The PDK used here is ASAP7 with modified .lib files: the timing, capacitance and power values were changed, while the .lef, .gds and wire RC files are unchanged. All results below are for the modified .lib, and differ from what the original PDK gives.

File: src/rtl/uart_msg_deframer.sv
// Assembles SYNC/LEN/payload/CHK frames from a UART byte stream and presents
// verified payloads on a valid/ready port; framing faults pulse an error flag.
module uart_msg_deframer #(
    parameter int          MAX_LEN      = 8,
    parameter logic [7:0]  SYNC_BYTE    = 8'hA5,
    parameter logic [15:0] TIMEOUT_CLKS = 16'd34720
) (
    input  logic                 clk,
    input  logic                 rst,
    input  logic                 byte_valid,
    input  logic [7:0]           byte_data,
    output logic                 msg_valid,
    input  logic                 msg_ready,
    output logic [7:0]           msg_len,
    output logic [8*MAX_LEN-1:0] msg_data,
    output logic                 err_len,
    output logic                 err_chk,
    output logic                 err_timeout,
    output logic                 err_overflow,
    output logic                 busy
);

    localparam logic [7:0] MAX_LEN_B = 8'(MAX_LEN);

    typedef enum logic [1:0] {HUNT, LEN, PAYLOAD, CHECK} state_t;

    state_t                     state, state_next;
    logic [7:0]                 len_q, idx_q, chk_q;
    logic [15:0]                tcnt;
    logic [MAX_LEN-1:0][7:0]    wbuf;
    logic [MAX_LEN-1:0][7:0]    msg_buf;

    logic len_bad, chk_bad, tmo, complete, load, ovf;

    always_comb begin
        state_next = state;
        len_bad    = 1'b0;
        chk_bad    = 1'b0;
        tmo        = 1'b0;
        complete   = 1'b0;
        if (state != HUNT && !byte_valid && tcnt == TIMEOUT_CLKS - 16'd1) begin
            tmo        = 1'b1;
            state_next = HUNT;
        end else if (byte_valid) begin
            case (state)
                HUNT: begin
                    if (byte_data == SYNC_BYTE)
                        state_next = LEN;
                end
                LEN: begin
                    // A rejected LEN byte is consumed; it never restarts a frame.
                    if (byte_data == 8'd0 || byte_data > MAX_LEN_B) begin
                        len_bad    = 1'b1;
                        state_next = HUNT;
                    end else begin
                        state_next = PAYLOAD;
                    end
                end
                PAYLOAD: begin
                    if (idx_q == len_q - 8'd1)
                        state_next = CHECK;
                end
                CHECK: begin
                    state_next = HUNT;
                    if (byte_data == chk_q)
                        complete = 1'b1;
                    else
                        chk_bad = 1'b1;
                end
                default: state_next = HUNT;
            endcase
        end
    end

    // A completion may load on the same cycle the held message is taken.
    assign load = complete && (!msg_valid || msg_ready);
    assign ovf  = complete && msg_valid && !msg_ready;

    always_ff @(posedge clk) begin
        if (rst) begin
            state        <= HUNT;
            len_q        <= '0;
            idx_q        <= '0;
            chk_q        <= '0;
            tcnt         <= '0;
            wbuf         <= '0;
            msg_buf      <= '0;
            msg_valid    <= 1'b0;
            msg_len      <= '0;
            err_len      <= 1'b0;
            err_chk      <= 1'b0;
            err_timeout  <= 1'b0;
            err_overflow <= 1'b0;
        end else begin
            state <= state_next;

            if (byte_valid || state == HUNT)
                tcnt <= '0;
            else if (tcnt != 16'hFFFF)
                tcnt <= tcnt + 16'd1;

            if (byte_valid && !tmo) begin
                case (state)
                    LEN: begin
                        if (!len_bad) begin
                            len_q <= byte_data;
                            chk_q <= byte_data;
                            idx_q <= '0;
                            wbuf  <= '0;
                        end
                    end
                    PAYLOAD: begin
                        for (int i = 0; i < MAX_LEN; i++)
                            if (idx_q == 8'(i))
                                wbuf[i] <= byte_data;
                        chk_q <= chk_q ^ byte_data;
                        idx_q <= idx_q + 8'd1;
                    end
                    default: ;
                endcase
            end

            if (load) begin
                msg_valid <= 1'b1;
                msg_len   <= len_q;
                msg_buf   <= wbuf;
            end else if (msg_valid && msg_ready) begin
                msg_valid <= 1'b0;
            end

            err_len      <= len_bad;
            err_chk      <= chk_bad;
            err_timeout  <= tmo;
            err_overflow <= ovf;
        end
    end

    assign msg_data = msg_buf;
    assign busy     = (state != HUNT);

endmodule

File: config.mk
export PLATFORM = asap7
export DESIGN_NAME = uart_msg_deframer
export DESIGN_NICKNAME = d
export VERILOG_FILES = /design/src/rtl/uart_msg_deframer.sv
export SDC_FILE = /design/constraint.sdc
export NUM_CORES = 1
export LEC_CHECK = 0
export ABC_AREA = 1
export BC_NLDM_LIB_FILES = /design/modified/asap7sc7p5t_AO_RVT_FF_nldm_211120.lib /design/modified/asap7sc7p5t_INVBUF_RVT_FF_nldm_220122.lib /design/modified/asap7sc7p5t_OA_RVT_FF_nldm_211120.lib /design/modified/asap7sc7p5t_SIMPLE_RVT_FF_nldm_211120.lib /design/modified/asap7sc7p5t_SEQ_RVT_FF_nldm_220123.lib
export BUFFER_PORTS_ARGS = -buffer_cell BUFx2_ASAP7_75t_R
export CAP_MARGIN = 20
export CORE_MARGIN = 2
export CORE_UTILIZATION = 55
export CORNER = BC
export CTS_CLUSTER_DIAMETER = 8
export DETAILED_ROUTE_END_ITERATION = 6
export PLACE_DENSITY = 0.79
export RECOVER_POWER = 50
export REMOVE_ABC_BUFFERS = 1
export SLEW_MARGIN = 10
export SYNTH_ARGS = -nofsm -noshare
export SYNTH_HDL_FRONTEND = slang
export SYNTH_SLANG_ARGS = --single-unit
File: constraint.sdc
# times in ps, capacitances in fF
create_clock -name clk -period 140 [get_ports clk]
set_input_delay 28 -clock clk [delete_from_list [all_inputs] [get_ports clk]]
set_output_delay 28 -clock clk [all_outputs]
set_load 1 [all_outputs]
File: asap7_excerpts/config.mk
# Some lines of asap7/config.mk
# A value set with ?= is a default, which the design's own settings replace.
export DONT_USE_CELLS          = *x1p*_ASAP7* *xp*_ASAP7*
export DONT_USE_CELLS          += SDF* ICG*
export IO_PLACER_H             ?= M4
export IO_PLACER_V             ?= M5
export PLACE_DENSITY ?= 0.60
export MIN_ROUTING_LAYER       ?= M2
export MIN_CLK_ROUTING_LAYER   ?= M4
export MAX_ROUTING_LAYER       ?= M7
File: asap7_excerpts/tech.lef
# Some lines of asap7/lef/asap7_tech_1x_201209.lef
LAYER M1
  TYPE ROUTING ;
  DIRECTION VERTICAL ;
  PITCH 0.036 ;
  WIDTH 0.018 ;
END M1
LAYER M2
  TYPE ROUTING ;
  DIRECTION HORIZONTAL ;
  WIDTH 0.018 ;
  PITCH 0.045 0.036 ;
END M2
LAYER M3
  TYPE ROUTING ;
  DIRECTION VERTICAL ;
  PITCH 0.036 ;
  WIDTH 0.018 ;
END M3
LAYER M4
  TYPE ROUTING ;
  DIRECTION HORIZONTAL ;
  PITCH 0.048 ;
  WIDTH 0.024 ;
END M4
LAYER M5
  TYPE ROUTING ;
  DIRECTION VERTICAL ;
  PITCH 0.048 ;
  WIDTH 0.024 ;
END M5
LAYER M6
  TYPE ROUTING ;
  DIRECTION HORIZONTAL ;
  PITCH 0.064 ;
  WIDTH 0.032 ;
END M6
LAYER M7
  TYPE ROUTING ;
  DIRECTION VERTICAL ;
  PITCH 0.064 ;
  WIDTH 0.032 ;
  TYPE ROUTING ;
  DIRECTION VERTICAL ;
END M7
# Some lines of asap7/lef/asap7sc7p5t_28_R_1x_220121a.lef
SITE asap7sc7p5t
  CLASS CORE ;
  SIZE 0.054 BY 0.270 ;
END asap7sc7p5t
File: asap7_excerpts/setRC.tcl
# Some lines of asap7/setRC.tcl
# Resistance in kohm and capacitance in fF, per um of wire. Final timing uses extracted values instead.
set_layer_rc -layer M2 -resistance 4.62311E-02 -capacitance 1.84542E-01
set_layer_rc -layer M3 -resistance 3.63251E-02 -capacitance 1.53955E-01
set_layer_rc -layer M4 -resistance 2.03083E-02 -capacitance 1.89434E-01
set_layer_rc -layer M5 -resistance 1.93005E-02 -capacitance 1.71593E-01
set_layer_rc -layer M6 -resistance 1.18619E-02 -capacitance 1.76146E-01
set_layer_rc -layer M7 -resistance 1.25311E-02 -capacitance 1.47030E-01
set_wire_rc -signal -resistance 3.23151E-02 -capacitance 1.73323E-01
set_wire_rc -clock -resistance 5.13971E-02 -capacitance 1.44549E-01
File: asap7_excerpts/modified/cells.lib
/* modified .lib (not the original values) */
/* An excerpt, not the whole library; the values are the modified ones that the flow read. It holds,
   for a selection of cell families, the type with the most total area after synthesis (run 1). It
   also covers part of the worst setup path after layout (run 1). Delay tables are given for some
   arcs of that path, cut to the rows and columns near its slews and loads. Further tables are
   examples, with their first few index points only. All files have the units and conditions of the
   first. Other cells, attributes and tables are omitted. */
/* /design/modified/asap7sc7p5t_AO_RVT_FF_nldm_211120.lib (modified) */
library (asap7sc7p5t_AO_RVT_FF_nldm_211120) {
  delay_model : table_lookup;
  capacitive_load_unit (1,ff);
  leakage_power_unit : "1pW";
  time_unit : "1ps";
  voltage_unit : "1V";
  input_threshold_pct_fall : 50;
  input_threshold_pct_rise : 50;
  nom_voltage : 0.77;
  output_threshold_pct_fall : 50;
  output_threshold_pct_rise : 50;
  slew_lower_threshold_pct_fall : 10;
  slew_lower_threshold_pct_rise : 10;
  slew_upper_threshold_pct_fall : 90;
  slew_upper_threshold_pct_rise : 90;
  lu_table_template (delay_template_7x7_x1) {
    variable_1 : input_net_transition;
    variable_2 : total_output_net_capacitance;
  }
  power_lut_template (power_template_7x7_x1) {
    variable_1 : input_transition_time;
    variable_2 : total_output_net_capacitance;
  }
  cell (AOI21x1_ASAP7_75t_R) {
    area : 0.11664;
    leakage_power () {
      value : 47.6676;
    }
    pin (Y) {
      direction : output;
      function : "(!A1 * !B) + (!A2 * !B)";
      timing () {
        related_pin : "A2";
        timing_sense : negative_unate;
        timing_type : combinational;
        cell_rise (delay_template_7x7_x1) {
          index_1 ("5, 10");
          index_2 ("0.36, 0.72");
          values ( \
            "4.17, 4.77285", \
            "4.8923, 5.52854" \
          );
        }
      }
      internal_power () {
        related_pin : "B";
        when : "(!A1 * !A2)";
        rise_power (power_template_7x7_x1) {
          index_1 ("5, 10");
          index_2 ("0.36, 0.72, 1.44");
          values ( \
            "0.539168, 0.547106, 0.555356", \
            "0.530094, 0.534498, 0.542267" \
          );
        }
      }
    }
    pin (A1) {
      direction : input;
      capacitance : 1.1778;
    }
    pin (A2) {
      direction : input;
      capacitance : 1.03528;
    }
    pin (B) {
      direction : input;
      capacitance : 1.17954;
    }
  }
}
/* /design/modified/asap7sc7p5t_INVBUF_RVT_FF_nldm_220122.lib (modified) */
library (asap7sc7p5t_INVBUF_RVT_FF_nldm_211120) {
  lu_table_template (delay_template_7x7_x1) {
    variable_1 : input_net_transition;
    variable_2 : total_output_net_capacitance;
  }
  cell (BUFx2_ASAP7_75t_R) {
    area : 0.0729;
    leakage_power () {
      value : 70.4527;
    }
    pin (Y) {
      direction : output;
      function : "A";
    }
    pin (A) {
      direction : input;
      capacitance : 0.784777;
    }
  }
  cell (BUFx6f_ASAP7_75t_R) {
    area : 0.1458;
    pin (Y) {
      direction : output;
      function : "A";
      timing () {
        related_pin : "A";
        timing_sense : positive_unate;
        timing_type : combinational;
        cell_fall (delay_template_7x7_x1) {
          index_1 ("5, 10");
          index_2 ("23.04, 46.08, 92.16");
          values ( \
            "16.0896, 23.2082, 37.2441", \
            "17.3998, 24.5176, 38.5538" \
          );
        }
      }
    }
    pin (A) {
      direction : input;
      capacitance : 1.8131;
    }
  }
  cell (INVx1_ASAP7_75t_R) {
    area : 0.04374;
    leakage_power () {
      value : 21.8529;
    }
    pin (Y) {
      direction : output;
      function : "!A";
      timing () {
        related_pin : "A";
        timing_sense : negative_unate;
        timing_type : combinational;
        cell_rise (delay_template_7x7_x1) {
          index_1 ("5, 10");
          index_2 ("0.72, 1.44");
          values ( \
            "3.14032, 4.33438", \
            "4.03397, 5.35117" \
          );
        }
      }
    }
    pin (A) {
      direction : input;
      capacitance : 0.923017;
    }
  }
}
/* /design/modified/asap7sc7p5t_OA_RVT_FF_nldm_211120.lib (modified) */
library (asap7sc7p5t_OA_RVT_FF_nldm_211120) {
  lu_table_template (delay_template_7x7_x1) {
    variable_1 : input_net_transition;
    variable_2 : total_output_net_capacitance;
  }
  cell (OAI21x1_ASAP7_75t_R) {
    area : 0.11664;
    leakage_power () {
      value : 85.1644;
    }
    pin (Y) {
      direction : output;
      function : "(!A1 * !A2) + (!B)";
      timing () {
        related_pin : "A1";
        timing_sense : negative_unate;
        timing_type : combinational;
        cell_rise (delay_template_7x7_x1) {
          index_1 ("5, 10");
          index_2 ("0.72, 1.44, 2.88");
          values ( \
            "5.48935, 6.86883, 9.53784", \
            "6.57325, 7.93109, 10.6083" \
          );
        }
      }
    }
    pin (A1) {
      direction : input;
      capacitance : 1.21443;
    }
    pin (A2) {
      direction : input;
      capacitance : 1.05734;
    }
    pin (B) {
      direction : input;
      capacitance : 1.35131;
    }
  }
}
/* /design/modified/asap7sc7p5t_SIMPLE_RVT_FF_nldm_211120.lib (modified) */
library (asap7sc7p5t_SIMPLE_RVT_FF_nldm_250407) {
  lu_table_template (delay_template_7x7) {
    variable_1 : input_net_transition;
    variable_2 : total_output_net_capacitance;
  }
  power_lut_template (power_template_7x7) {
    variable_1 : input_transition_time;
    variable_2 : total_output_net_capacitance;
  }
  cell (AND2x2_ASAP7_75t_R) {
    area : 0.08748;
    cell_leakage_power : 50.2642;
    leakage_power () {
      value : 50.2642;
    }
    pin (Y) {
      direction : output;
      function : "(A * B)";
      timing () {
        related_pin : "A";
        timing_sense : positive_unate;
        timing_type : combinational;
        cell_rise (delay_template_7x7) {
          index_1 ("5, 10, 20");
          index_2 ("1.44, 2.88, 5.76");
          values ( \
            "10.5551, 12.3624, 15.4801", \
            "11.2596, 13.0652, 16.1788", \
            "12.5169, 14.3321, 17.4549" \
          );
        }
      }
    }
    pin (A) {
      direction : input;
      capacitance : 0.656011;
    }
    pin (B) {
      direction : input;
      capacitance : 0.669333;
    }
  }
  cell (NAND3x1_ASAP7_75t_R) {
    area : 0.16038;
    cell_leakage_power : 53.4899;
    leakage_power () {
      value : 53.4899;
    }
    pin (Y) {
      direction : output;
      function : "(!A) + (!B) + (!C)";
      timing () {
        related_pin : "A";
        timing_sense : negative_unate;
        timing_type : combinational;
        cell_rise (delay_template_7x7) {
          index_1 ("5, 10, 20");
          index_2 ("0.72, 1.44, 2.88");
          values ( \
            "3.42221, 4.45764, 6.41587", \
            "4.18992, 5.20046, 7.16026", \
            "5.37211, 6.65611, 8.74046" \
          );
        }
      }
      internal_power () {
        related_pin : "C";
        rise_power (power_template_7x7) {
          index_1 ("5, 10, 20");
          index_2 ("0.72, 1.44, 2.88");
          values ( \
            "1.8475, 1.85106, 1.85311", \
            "1.81815, 1.82146, 1.82953", \
            "1.79678, 1.79997, 1.80606" \
          );
        }
      }
    }
    pin (A) {
      direction : input;
      capacitance : 1.6764;
    }
    pin (B) {
      direction : input;
      capacitance : 1.63071;
    }
    pin (C) {
      direction : input;
      capacitance : 1.57342;
    }
  }
  cell (NOR2x1_ASAP7_75t_R) {
    area : 0.08748;
    cell_leakage_power : 44.9554;
    leakage_power () {
      value : 44.9554;
    }
    pin (Y) {
      direction : output;
      function : "(!A * !B)";
      timing () {
        related_pin : "A";
        timing_sense : negative_unate;
        timing_type : combinational;
        cell_rise (delay_template_7x7) {
          index_1 ("5, 10");
          index_2 ("0.72, 1.44, 2.88");
          values ( \
            "5.35426, 6.84497, 9.76061", \
            "6.316, 7.85429, 10.7845" \
          );
        }
      }
    }
    pin (A) {
      direction : input;
      capacitance : 1.30733;
    }
    pin (B) {
      direction : input;
      capacitance : 1.32503;
    }
  }
  cell (OR5x1_ASAP7_75t_R) {
    area : 0.11664;
    cell_leakage_power : 31.4609;
    leakage_power () {
      value : 31.4609;
    }
    pin (Y) {
      direction : output;
      function : "(A) + (B) + (C) + (D) + (E)";
      timing () {
        related_pin : "B";
        timing_sense : positive_unate;
        timing_type : combinational;
        cell_fall (delay_template_7x7) {
          index_1 ("80, 160");
          index_2 ("1.44, 2.88");
          values ( \
            "22.991, 25.7606", \
            "28.3211, 31.1628" \
          );
        }
      }
    }
    pin (A) {
      direction : input;
      capacitance : 0.760236;
    }
    pin (B) {
      direction : input;
      capacitance : 0.700121;
    }
    pin (C) {
      direction : input;
      capacitance : 0.697435;
    }
    pin (D) {
      direction : input;
      capacitance : 0.697979;
    }
    pin (E) {
      direction : input;
      capacitance : 0.75261;
    }
  }
  cell (XOR2x2_ASAP7_75t_R) {
    area : 0.16038;
    cell_leakage_power : 159.297;
    leakage_power () {
      value : 159.297;
    }
    pin (Y) {
      direction : output;
      function : "(A * !B) + (!A * B)";
      timing () {
        related_pin : "A";
        timing_sense : non_unate;
        timing_type : combinational;
        cell_rise (delay_template_7x7) {
          index_1 ("5, 10");
          index_2 ("1.44, 2.88");
          values ( \
            "20.4197, 22.705", \
            "21.7168, 24.0057" \
          );
        }
      }
    }
    pin (A) {
      direction : input;
      capacitance : 1.17507;
    }
    pin (B) {
      direction : input;
      capacitance : 1.27645;
    }
  }
}
/* /design/modified/asap7sc7p5t_SEQ_RVT_FF_nldm_220123.lib (modified) */
library (asap7sc7p5t_SEQ_RVT_FF_nldm_220123) {
  lu_table_template (delay_template_7x7) {
    variable_1 : input_net_transition;
    variable_2 : total_output_net_capacitance;
  }
  power_lut_template (passive_power_template_7x1) {
    variable_1 : input_transition_time;
  }
  cell (DFFHQNx1_ASAP7_75t_R) {
    area : 0.2916;
    leakage_power () {
      value : 103.982;
    }
    pin (QN) {
      direction : output;
      function : "IQN";
    }
    pin (CLK) {
      direction : input;
      capacitance : 0.54289;
      internal_power () {
        when : "(!D * !QN)";
        fall_power (passive_power_template_7x1) {
          index_1 ("5, 10");
          values ( \
            "0.839429, 0.832653" \
          );
        }
      }
    }
    pin (D) {
      direction : input;
      capacitance : 0.646204;
    }
    ff (IQN,IQNN) {
      clocked_on : "CLK";
      next_state : "!D";
    }
  }
  cell (DFFHQNx2_ASAP7_75t_R) {
    area : 0.30618;
    pin (QN) {
      direction : output;
      function : "IQN";
      timing () {
        related_pin : "CLK";
        timing_sense : non_unate;
        timing_type : rising_edge;
        cell_fall (delay_template_7x7) {
          index_1 ("5, 10, 20");
          index_2 ("2.88, 5.76");
          values ( \
            "36.5154, 41.9286", \
            "37.796, 43.2108", \
            "40.0648, 45.479" \
          );
        }
      }
    }
    pin (CLK) {
      direction : input;
      capacitance : 0.542837;
    }
    pin (D) {
      direction : input;
      capacitance : 0.646415;
    }
    ff (IQN,IQNN) {
      clocked_on : "CLK";
      next_state : "!D";
    }
  }
}
Results with the modified .lib:
* Use of the excerpt's cells after synthesis (run 1)
** Cells by type
- DFFHQNx1 :: count 183, area of all instances 53.363 sq um
- AOI21x1 :: count 177, area of all instances 20.645 sq um
- NAND3x1 :: count 75, area of all instances 12.028 sq um
- OR5x1 :: count 74, area of all instances 8.631 sq um
- INVx1 :: count 152, area of all instances 6.648 sq um
- BUFx2 :: count 71, area of all instances 5.176 sq um
- XOR2x2 :: count 15, area of all instances 2.406 sq um
- NOR2x1 :: count 10, area of all instances 0.875 sq um
- AND2x2 :: count 8, area of all instances 0.700 sq um
- OAI21x1 :: count 5, area of all instances 0.583 sq um
- BUFx6f :: count 1, area of all instances 0.146 sq um
- other types (20) :: count 332, area of all instances 32.761 sq um
- all cells :: count 1103, area of all instances 143.963 sq um

* Slew, load and delay along the final worst setup path (run 1)
Loads are pin plus wire capacitance. Wire resistance can move a delay away from a plain table lookup.
** Launch
- Path type :: register -> register
- Clock arrival at the launching flip-flop :: 52.8 ps
** Arc by arc
- DFFHQNx2 :: pins CLK->QN, edges rise->fall, input wire delay 0.0 ps, slew at the input 10.6 ps, load 3.54 fF, cell delay 39.0 ps
- BUFx3 :: pins A->Y, edges fall->fall, input wire delay 0.4 ps, slew at the input 19.4 ps, load 5.76 fF, cell delay 15.8 ps
- OR2x2 :: pins A->Y, edges fall->fall, input wire delay 0.3 ps, slew at the input 10.6 ps, load 3.82 fF, cell delay 11.2 ps
- BUFx6f :: pins A->Y, edges fall->fall, input wire delay 0.3 ps, slew at the input 7.7 ps, load 46.19 fF, cell delay 12.0 ps
- OR5x1 :: pins B->Y, edges fall->fall, input wire delay 36.4 ps, slew at the input 115.2 ps, load 1.52 fF, cell delay 25.4 ps
- AOI21x1 :: pins A2->Y, edges fall->rise, input wire delay 0.2 ps, slew at the input 9.2 ps, load 0.70 fF, cell delay 5.4 ps
** End of the path
- Arrival time :: 199.1 ps
- Data required time :: 186.0 ps
- Path slack :: -13.1 ps

Results with the modified .lib:
==> run_results.csv, run 1 <==
group,metric,value,unit
outcome,status,"finished with violations",
outcome,violations,"setup timing",
synth,synth_seq_cells,183,
synth,synthFlopType,"DFFHQNx1",
hold_path,hold_start,"byte_data[0]",
synth,avgSynthCellArea,0.1305,sq um
detailed_routing,ant_nets,0,
setup_path,max_stage_delay,39,ps
sta,fin_skew,4.153,ps
placement,io_buffers,89,
placement,dpl_cell_area,154.8,sq um
run,drv_cap,0,
global_routing,grt_start_max_net_pins,56,
cells_and_area,regArea,53.38,sq um
power_and_ir_drop,p_per_area,27110,mW/mm^2
cells_and_area,drive_above_1_share,0.2569,
cells_and_area,multi_input_area,75.07,sq um
sta,hold_viol,0,
setup_path,r2r_start,"state[1]$_SDFFE_PP0P_",
detailed_routing,wl_m2,1072,um
detailed_routing,dr_total_vias,9824,
sta,finalCritPeriodShare,1.094,
sta,tightest_slew,116.2,ps
sta,timing.slew.headroom,0.6369,
cts,root_buffer,"BUFx4",
floorplan,die_h,20.18,um
detailed_routing,routed_wl,2749,um
setup_path,path_cells,"BUFx3, OR2x2, BUFx6f, OR5x1, AOI21x1",
cells_and_area,design_area,164.0,sq um
floorplan,die_x,20.18,um
cts,cts_tree,"built",
cells_and_area,nFillCells,1268,
synth,ys_warn_count,1,
synth,synth_comb_area_leader,"simple AND/OR/NAND/NOR gates",
synth,yosys.area_share.adder,0,
sta,post-route-min-period,153.1,ps
detailed_routing,m3_length,1362,um
floorplan,fp-row-count,59,
setup_path,cp_top_family,"flip-flops",
synth,synth.top_cell.area_share,0.3707,
setup_path,worstPathBufferInverterCount,2,
sta,clock.fmax,6530,MHz
cts,h-tree-depth,4,
hold_path,holdPathEnd,"err_len$_SDFF_PP0_",
synth,synthTopCellsByArea,"DFFHQNx1 (37%), AOI21x1 (14%), NAND3x1 (8.4%)",
floorplan,coreArea,256.3,sq um
sta,whs,1.510,ps
power_and_ir_drop,power.total,4.445,mW
floorplan,start_util,0.5616,
synth,synth_top_cell_by_area,"DFFHQNx1",
detailed_routing,routedWlPerCell,2.027,um
synth,syn-instance-count,1103,
detailed_routing,wl_m4,260,um
cts,cts.clk_slew.worst_paths,12,ps
cts,insertion_delay,54,ps
hold_path,min_path_cells,5,
detailed_routing,dr.first_iter.drc_count,288,
cells_and_area,n_antenna_cell,0,
synth,async_reset_ff_frac,0,
global_routing,grt_pass1_wl,4321,um
cells_and_area,syn2layout_area_growth,13.90,%
global_routing,grt_pass1_vias,8801,
cts,clock_path_buffers,2,
power_and_ir_drop,irDropWorstVdd,0.01280,V
setup_path,criticalPathCategory,"register to register",
detailed_routing,drc,0,
setup_path,r2r_slack,-13,ps
synth,synthDistinctLibCells,31,
floorplan,ios,90,
sta,rsz0062_at_grt,"true",
setup_path,r2r-end,"msg_data[30]$_SDFFE_PP0P_",
placement,place_congestion,0.5768,
cts,cts.sinks,183,
setup_path,worstPathArrival,199,ps
synth,yosysMostFrequentCell,"DFFHQNx1",
setup_path,cp_slowest_cell,"DFFHQNx2",
sta,setup_ws,-13.14,ps
synth,synth_xor_area_frac,0.02562,
setup_path,worstPathRequired,186,ps
cells_and_area,fin_util,0.6396,
hold_path,min_path_type,"input port to register",
placement,dpl.hpwl,1925,um
setup_path,crit_path_end_kind,"register",
setup_path,cp_max_fo,55,
detailed_routing,drt-pass1-iter-count,4,
sta,finalSetupViolCount,72,
synth,synth_area,144.0,sq um
synth,synthSimpleGateAreaFrac,0.2812,
global_routing,globalRoute.totalOverflow,0,
synth,synth_compound_area_frac,0.2106,
synth,ys_top_cells_by_count,"DFFHQNx1 (183), AOI21x1 (177), INVx1 (152), NAND2x1 (137), AO21x1 (82)",
setup_path,startpoint_type,"register",
detailed_routing,drt-vias-per-instance,7.245,
detailed_routing,top_layer,"M5",
power_and_ir_drop,p_leak,75.72,nW
global_routing,grt_usage,0.07870,
setup_path,worst-r2r-cell-count,5,
synth,yosysSeqAreaShare,0.3707,
sta,maxSlewViolCount,0,
floorplan,dieArea,407.2,sq um
cts,cts_inserted_buffers,17,
cells_and_area,final_nets,1238,
-- stage by stage --
step	worst slack (ps)	cells	TNS, ps
after floorplan	-192.2	1003	-24205
after global placement	-10.59	1301	-881.7
after detailed placement	-12.13	1301	-1046
after CTS	-3.844	1340	-130.0
after global routing	-9.944	1356	-492.6
final	-13.14	1356	-447.4
-- registers in the layout, indices dropped and copies added, names as in the netlist --
register,count
msg_valid,1
msg_len,8
state,2
msg_data,64
len_q,8
tcnt,16
wbuf,64
err_timeout,1
idx_q,8
err_len,1
chk_q,8
err_chk,1
err_overflow,1
-- layer usage --
| layer | global-route usage | vias up |
|---|---|---|
| M5 | 0.01538 | 0 |
| M7 | 0 | - |
| M6 | 0 | 0 |
| M3 | 0.1601 | 534 |
| M4 | 0.01867 | 65 |
| M2 | 0.1870 | 5273 |
| M1 | - | 3952 |
-- worst reg2reg max path, stage delays in order, from the launching register on --
cell and delay (ps):
DFFHQNx2 39, BUFx3 16, OR2x2 11, BUFx6f 12
OR5x1 62, AOI21x1 6
-- report_power, final --
group	internal (mW)	switching, mW	leakage (nW)
Sequential	2.27	0.000103	20.9
Combinational	0.0632	0.101	50.8
Clock	1.19	0.817	4.02
-- cells in the final DEF, fill, tap and decap left out, types with 2 or more instances in the layout --
| master | instances |
|---|---|
| BUFx6f | 40 |
| AND3x1 | 6 |
| BUFx10 | 17 |
| BUFx12f | 6 |
| NAND2x2 | 19 |
| DFFHQNx1 | 182 |
| NAND3x1 | 75 |
| AO21x1 | 82 |
| INVx1 | 150 |
| OAI21x1 | 5 |
| OR5x1 | 74 |
| AND4x1 | 4 |
| OR2x2 | 22 |
| NAND2x1 | 130 |
| BUFx2 | 99 |
| BUFx12 | 3 |
| INVx2 | 3 |
| OR4x1 | 12 |
| XOR2x2 | 15 |
| INVx3 | 4 |
| BUFx3 | 56 |
| AO32x1 | 8 |
| BUFx4f | 4 |
| AND2x2 | 8 |
| XNOR2x2 | 8 |
| AOI21x1 | 177 |
| OA21x2 | 5 |
| NOR2x1 | 10 |
| BUFx5 | 2 |
-- worst max path at each step --
stage	from	endpoint	slack, ps	depth (start not counted)
2_1_floorplan	msg_valid$_SDFFE_PP0P_	msg_data[15]$_SDFFE_PP0P_	-192	4
3_3_place_gp	byte_data[6]	msg_data[22]$_SDFFE_PP0P_	-11	8
3_5_place_dp	byte_data[6]	msg_data[16]$_SDFFE_PP0P_	-12	8
4_1_cts	chk_q[4]$_SDFFE_PP0P_	msg_data[17]$_SDFFE_PP0P_	-4	7
5_1_grt	chk_q[0]$_SDFFE_PP0P_	msg_data[24]$_SDFFE_PP0P_	-10	9
6_report	state[1]$_SDFFE_PP0P_	msg_data[30]$_SDFFE_PP0P_	-13	5
-- logic make-up after synthesis --
family,Yosys count
xor gates and xnor gates,23
DFF,183
and+or+nand+nor,364
AOI/OAI and AO/OA,280
buffers and inverters,253
-- timing repair --
| action | 4_1_cts | 5_1_grt |
|---|---|---|
| hold endpoints to repair | 5 | 0 |
| resized for setup | 11 | 32 |
| hold buffers | 6 | 0 |
| setup endpoints to repair | 60 | 137 |
| pin swaps | 1 | 2 |
| gates cloned | 1 | 6 |
| setup buffers | 2 | 10 |
-- cell type report --
| type | instances | area share |
|---|---|---|
| well taps | 118 | 0.02099 |
| clock inverters | 5 | 0.002490 |
| flip-flops and latches | 183 | 0.3255 |
| repair buffers | 203 | 0.1216 |
| clock buffers | 26 | 0.03050 |
| multi-input cells | 668 | 0.4579 |
| inverters | 153 | 0.04108 |
Power figures use the tool's default switching activity.
==> run 2: changes to the inputs <==
==> constraint.sdc (replaced) <==
# times in ps, capacitances in fF
create_clock -name clk -period 140 [get_ports clk]
set_input_delay 28 -clock clk [delete_from_list [all_inputs] [get_ports clk]]
set_output_delay 28 -clock clk [all_outputs]
set_load 2 [all_outputs]
Results with the modified .lib:
==> run 2 against run 1 <==
  * The flow still finishes with violations (setup timing)
  * Combinational power rose by 4%
  * Clock-buffer cell count did not move
  * Via count rose by 1.2%
  * Critical path depth rose by 1
  * Clock skew rose by 3.1 ps
  * Register-to-register slack improved by 5 ps
  * First-iteration DRC count rose by 5.6%
  * Maximum frequency rose by 3.1%
  * Final cell count rose by 1.0%
  * Sequential power barely moved
  * Power rose by 0.24%
  * Clock power barely moved
  * Critical endpoint is now msg_data[31]$_SDFFE_PP0P_
==> run_results.csv, run 2 (synthesis gave the netlist of run 1 again) <==
group,metric,value,unit
cells_and_area,final_nets,1252,
detailed_routing,drt-vias-per-instance,7.257,
global_routing,grt_pass1_wl,4321,um
floorplan,die_x,20.18,um
detailed_routing,m3_length,1439,um
power_and_ir_drop,p_leak,80.48,nW
power_and_ir_drop,p_per_area,26630,mW/mm^2
setup_path,max_stage_delay,36,ps
detailed_routing,wl_m4,267,um
sta,rsz0062_at_grt,"true",
sta,finalCritPeriodShare,1.061,
hold_path,min_path_type,"input port to register",
sta,maxSlewViolCount,0,
floorplan,ios,90,
placement,dpl.hpwl,1925,um
global_routing,grt_usage,0.07870,
setup_path,criticalPathCategory,"register to register",
sta,finalSetupViolCount,90,
setup_path,startpoint_type,"register",
cells_and_area,drive_above_1_share,0.2644,
cts,clock_path_buffers,2,
cts,insertion_delay,57,ps
placement,io_buffers,89,
setup_path,path_cells,"XNOR2x2, NOR2x1, NAND2x1, BUFx6f, OR5x1, AOI21x1",
floorplan,start_util,0.5616,
sta,timing.slew.headroom,0.6531,
cells_and_area,fin_util,0.6528,
placement,place_congestion,0.5768,
detailed_routing,routed_wl,2870,um
power_and_ir_drop,pwr-share-seq,0.510,
global_routing,grt_pass1_vias,8801,
cts,cts.sinks,183,
floorplan,coreArea,256.3,sq um
cts,h-tree-depth,4,
detailed_routing,ant_nets,0,
cts,cts_inserted_buffers,17,
floorplan,die_h,20.18,um
sta,post-route-min-period,148.5,ps
cts,cts.clk_slew.worst_paths,13,ps
setup_path,worstPathRequired,188,ps
detailed_routing,dr_total_vias,9942,
sta,tns,-317.8,ps
outcome,status,"finished with violations",
sta,setup_ws,-8.515,ps
detailed_routing,drt-pass1-iter-count,4,
floorplan,dieArea,407.2,sq um
run,drv_cap,0,
setup_path,crit_path_end_kind,"register",
floorplan,fp-row-count,59,
setup_path,cp_slowest_cell,"DFFHQNx1",
detailed_routing,dr.first_iter.drc_count,304,
power_and_ir_drop,p_sw_frac,0.2068,
sta,clock.fmax,6733,MHz
cts,cts_tree,"built",
cells_and_area,layout_commonest_cell,"DFFHQNx1",
global_routing,globalRoute.totalOverflow,0,
setup_path,worstPathArrival,196,ps
power_and_ir_drop,clockPowerShare,0.452,
detailed_routing,drc,0,
sta,fin_skew,7.272,ps
cells_and_area,final_cell_mix,"DFFHQNx1 (182), AOI21x1 (177), INVx1 (150), NAND2x1 (132), BUFx2 (98)",
cells_and_area,n_antenna_cell,0,
setup_path,cp_max_fo,35,
outcome,violations,"setup timing",
detailed_routing,wl_m2,1107,um
cells_and_area,syn2layout_area_growth,16.24,%
cts,root_buffer,"BUFx4",
power_and_ir_drop,intPower,3.535,mW
power_and_ir_drop,switching_power,0.9213,mW
power_and_ir_drop,irDropWorstVdd,0.01281,V
sta,hold_viol,0,
power_and_ir_drop,p_comb_frac,0.038,
global_routing,grt_start_max_net_pins,56,
placement,dp_slack,-12.13,ps
detailed_routing,routedWlPerCell,2.095,um
sta,tightest_slew,111.0,ps
## run 2: changes by cell type in the layout (fill, tap and decap cells not counted)
cell | previous run | this run
BUFx2 | 99 | 98
NAND2x1 | 130 | 132
NAND3x1 | 75 | 74
NAND2x2 | 19 | 16
BUFx4f | 4 | 5
BUFx10 | 17 | 16
BUFx6f | 40 | 49
BUFx3 | 56 | 53
NAND3x2 | 0 | 1
BUFx12f | 6 | 16
## run 2: area by class of cell
cell class | instances | area, sq um
clock buffer | 26 | 5.001
inverter | 153 | 6.736
multi-input combinational | 667 | 74.94
clock inverter | 5 | 0.4082
fill | 1219 | 89.00
sequential | 183 | 53.38
tap | 118 | 3.441
timing repair buffer | 218 | 23.44
## run 2: worst paths after layout
path	depth (start not counted)	from	slack (ps)	end
setup / recovery	6	chk_q[0]$_SDFFE_PP0P_	-9	msg_data[31]$_SDFFE_PP0P_
hold / removal	5	byte_data[0]	0.2	err_len$_SDFF_PP0_
setup reg to reg	6	chk_q[0]$_SDFFE_PP0P_	-9	msg_data[31]$_SDFFE_PP0P_
hold reg to reg	2	wbuf[5]$_SDFFE_PP0P_	25	msg_data[5]$_SDFFE_PP0P_
## run 2: critical path: cells and delay by family, from the launching register on
kind                   cells  cell delay (ps)
AO/OA/AOI/OAI              1                5
XOR/XNOR                   1               25
AND/OR/NAND/NOR            3               37
flip-flops                 1               36
buffers and inverters      1               13
## run 2: repair_timing
item,4_1_cts,5_1_grt
hold endpoints to repair,5,0
pin swaps,1,29
setup endpoints to repair,60,137
hold buffers,6,0
cloned,1,15
setup buffers,2,16
gates resized for setup,11,75
## run 2: metal layers
metal	track usage	vias to the layer above	share of wire
M3	0.1601	574	0.50
M1	-	3979	-
M7	0	-	0
M5	0.01538	0	0.020
M2	0.1870	5321	0.39
M6	0	0	0
M4	0.01867	68	0.093
## run 2: power groups by stage
stage / Sequential (mW) / Combinational [mW] / Clock [mW]
detailed placement: 2.34 / 0.156 / 0
CTS: 2.28 / 0.162 / 2.02
global placement: 2.34 / 0.155 / 0
finish: 2.27 / 0.171 / 2.01
global route: 2.27 / 0.176 / 2.08
floorplan: 2.34 / 0.0535 / 0
## run 2: through the flow
| stage | instances | cell area [sq um] | hold WS [ps] | total power, mW |
|---|---|---|---|---|
| final | 1370 | 167.3 | 0.2427 | 4.456 |
| after global routing | 1370 | 167.3 | -0.5440 | 4.521 |
| after CTS | 1340 | 161.2 | 0.4619 | 4.455 |
| after detailed placement | 1301 | 154.8 | 32.47 | 2.497 |
| after global placement | 1301 | 154.8 | 32.28 | 2.496 |
| after floorplan | 1003 | 134.6 | 22.83 | 2.395 |
==> run 3: changes to the inputs <==
--- a/config.mk
+++ b/config.mk
@@ -12,6 +12,7 @@
 export CORE_MARGIN = 2
 export CORE_UTILIZATION = 55
 export CORNER = BC
+export CTS_BUF_LIST = BUFx16f_ASAP7_75t_R
 export CTS_CLUSTER_DIAMETER = 8
 export DETAILED_ROUTE_END_ITERATION = 6
 export PLACE_DENSITY = 0.79
Results with the modified .lib:
==> run 3 against run 2 <==
  * The run still ends with setup timing unresolved
  * Core utilization rose by 1.1 points
  * Flip-flop and latch count did not move
  * Register-to-register slack got worse by 8 ps
  * Critical endpoint is now msg_data[17]$_SDFFE_PP0P_
  * Critical path type unchanged
  * Global-route usage increased by 0.10 points
  * Via count is 0.44% higher
==> run_results.csv, run 3 (synthesis gave the netlist of run 1 again) <==
group,metric,value,unit
outcome,status,"finished with violations",
outcome,violations,"setup timing",
sta,post-route-min-period,156.5,ps
global_routing,globalRoute.totalOverflow,0,
power_and_ir_drop,intPower,3.796,mW
detailed_routing,drt-pass1-iter-count,4,
cells_and_area,syn2layout_area_growth,18.17,%
sta,setup_ws,-16.51,ps
cells_and_area,nFillCells,1208,
run,drv_cap,0,
cts,cts_tree,"built",
detailed_routing,wl_m2,1102,um
detailed_routing,ant_nets,0,
setup_path,worstPathArrival,193,ps
power_and_ir_drop,irDropWorstVdd,0.02382,V
floorplan,die_x,20.18,um
power_and_ir_drop,p_sw_frac,0.2154,
sta,tightest_slew,98.71,ps
placement,io_buffers,89,
power_and_ir_drop,clockPowerShare,0.493,
power_and_ir_drop,switching_power,1.042,mW
sta,maxSlewViolCount,0,
detailed_routing,drc,0,
power_and_ir_drop,p_per_area,28440,mW/mm^2
detailed_routing,m3_length,1430,um
cts,h-tree-depth,4,
cells_and_area,n_antenna_cell,0,
floorplan,ios,90,
detailed_routing,wl_m4,254,um
setup_path,cp_top_family,"simple AND/OR/NAND/NOR gates",
setup_path,crit_path_end_kind,"register",
setup_path,worstPathRequired,176,ps
detailed_routing,drt-vias-per-instance,7.189,
power_and_ir_drop,p_leak,83.71,nW
cells_and_area,layout_commonest_cell,"DFFHQNx1",
detailed_routing,dr.first_iter.drc_count,231,
setup_path,cp_max_fo,13,
sta,finalCritPeriodShare,1.118,
placement,dp.cells,1301,
floorplan,dieArea,407.2,sq um
global_routing,grt_pass1_vias,8892,
cts,cts_inserted_buffers,17,
power_and_ir_drop,pwr-share-seq,0.472,
hold_path,min_path_type,"input port to register",
power_and_ir_drop,p_comb_frac,0.035,
setup_path,worstPathBufferInverterCount,2,
setup_path,path_cells,"XNOR2x2, NOR2x1, NAND2x1, OR4x2, BUFx6f, BUFx12f, NAND2x1, AOI21x1",
global_routing,grt_pass1_wl,4373,um
global_routing,grt_start_max_net_pins,56,
detailed_routing,routed_wl,2839,um
sta,clock.fmax,6389,MHz
floorplan,coreArea,256.3,sq um
floorplan,fp-row-count,59,
setup_path,r2r_slack,-17,ps
detailed_routing,routedWlPerCell,2.044,um
floorplan,die_h,20.18,um
cells_and_area,final_nets,1271,
placement,dpl.hpwl,1925,um
sta,finalSetupViolCount,104,
setup_path,cp_common_cell,"NAND2x1",
placement,place_congestion,0.5768,
global_routing,grt_usage,0.07973,
sta,hold_viol,0,
setup_path,cp_slowest_cell,"DFFHQNx1",
cells_and_area,final_cells,1389,
floorplan,start_util,0.5616,
cts,insertion_delay,49,ps
power_and_ir_drop,power.total,4.839,mW
setup_path,criticalPathCategory,"register to register",
cells_and_area,final_cell_mix,"DFFHQNx1 (180), AOI21x1 (177), INVx1 (154), NAND2x1 (129), BUFx2 (93)",
cts,cts.sinks,183,
sta,fin_skew,15.80,ps
cts,cts.clk_slew.worst_paths,11,ps
cells_and_area,drive_above_1_share,0.2754,
setup_path,startpoint_type,"register",
sta,rsz0062_at_grt,"true",
sta,timing.slew.headroom,0.6915,
setup_path,max_stage_delay,36,ps
cts,clock_path_buffers,2,
detailed_routing,dr_total_vias,9986,
cts,root_buffer,"BUFx16f",
[run 3: changes by cell type in the layout (fill, tap and decap cells not counted), sizes merged]
cell	change
INV	+8
BUF	+11
[run 3: final cells by class]
class,count,area [sq um],area share
Tap cell,118,3.441,0.02023
Clock buffer,18,5.774,0.03394
Timing Repair Buffer,237,24.95,0.1466
Multi-Input combinational cell,667,74.98,0.4408
Inverter,153,6.751,0.03968
Clock inverter,13,0.8165,0.004799
Sequential cell,183,53.41,0.3139
[run 3: worst paths after layout]
check,start,end,cells past startpoint
worst max-delay path,chk_q[7]$_SDFFE_PP0P_,msg_data[17]$_SDFFE_PP0P_,8
worst max register to register,chk_q[7]$_SDFFE_PP0P_,msg_data[17]$_SDFFE_PP0P_,8
worst min-delay path,byte_valid,err_len$_SDFF_PP0_,3
worst min register to register,wbuf[19]$_SDFFE_PP0P_,msg_data[19]$_SDFFE_PP0P_,2
[run 3: worst min-delay path, delay by kind of cell]
kind | cells | cell delay (ps)
buffers and inverters | 2 | 23
and+or+nand+nor | 1 | 11
[run 3: repair_timing]
action,CTS,global route
cloned,9,9
pin swaps,6,35
resized for setup,32,65
setup buffers,5,34
hold buffers,3,0
endpoints found under the setup margin,86,132
endpoints found under the hold margin,3,0
[run 3: power groups by stage]
stage,logic [mW],clock network (mW),registers (mW)
floorplan,0.0535,0,2.34
global placement,0.155,0,2.34
detailed placement,0.156,0,2.34
CTS,0.162,2.38,2.29
global route,0.177,2.45,2.28
finish,0.172,2.39,2.28
[run 3: metal layers]
metal / part of all wire / track usage
M2: 0.39 / 0.1889
M3: 0.50 / 0.1632
M4: 0.089 / 0.02019
M5: 0.018 / 0.01343
M6: 0 / 0
M7: 0 / 0
[run 3: stage by stage]
stage | util | worst slack, ps | hold WS, ps | TNS [ps] | area, sq um
2_1_floorplan | - | -192.2 | 22.83 | -24205 | 134.6
3_3_place_gp | 0.6039 | -10.59 | 32.28 | -881.7 | 154.8
3_5_place_dp | 0.6039 | -12.13 | 32.47 | -1046 | 154.8
4_1_cts | 0.6403 | -11.31 | 1.677 | -648.5 | 164.1
5_1_grt | 0.6636 | -15.81 | 5.697 | -1112 | 170.1
6_report | 0.6636 | -16.51 | 4.105 | -917.5 | 170.1
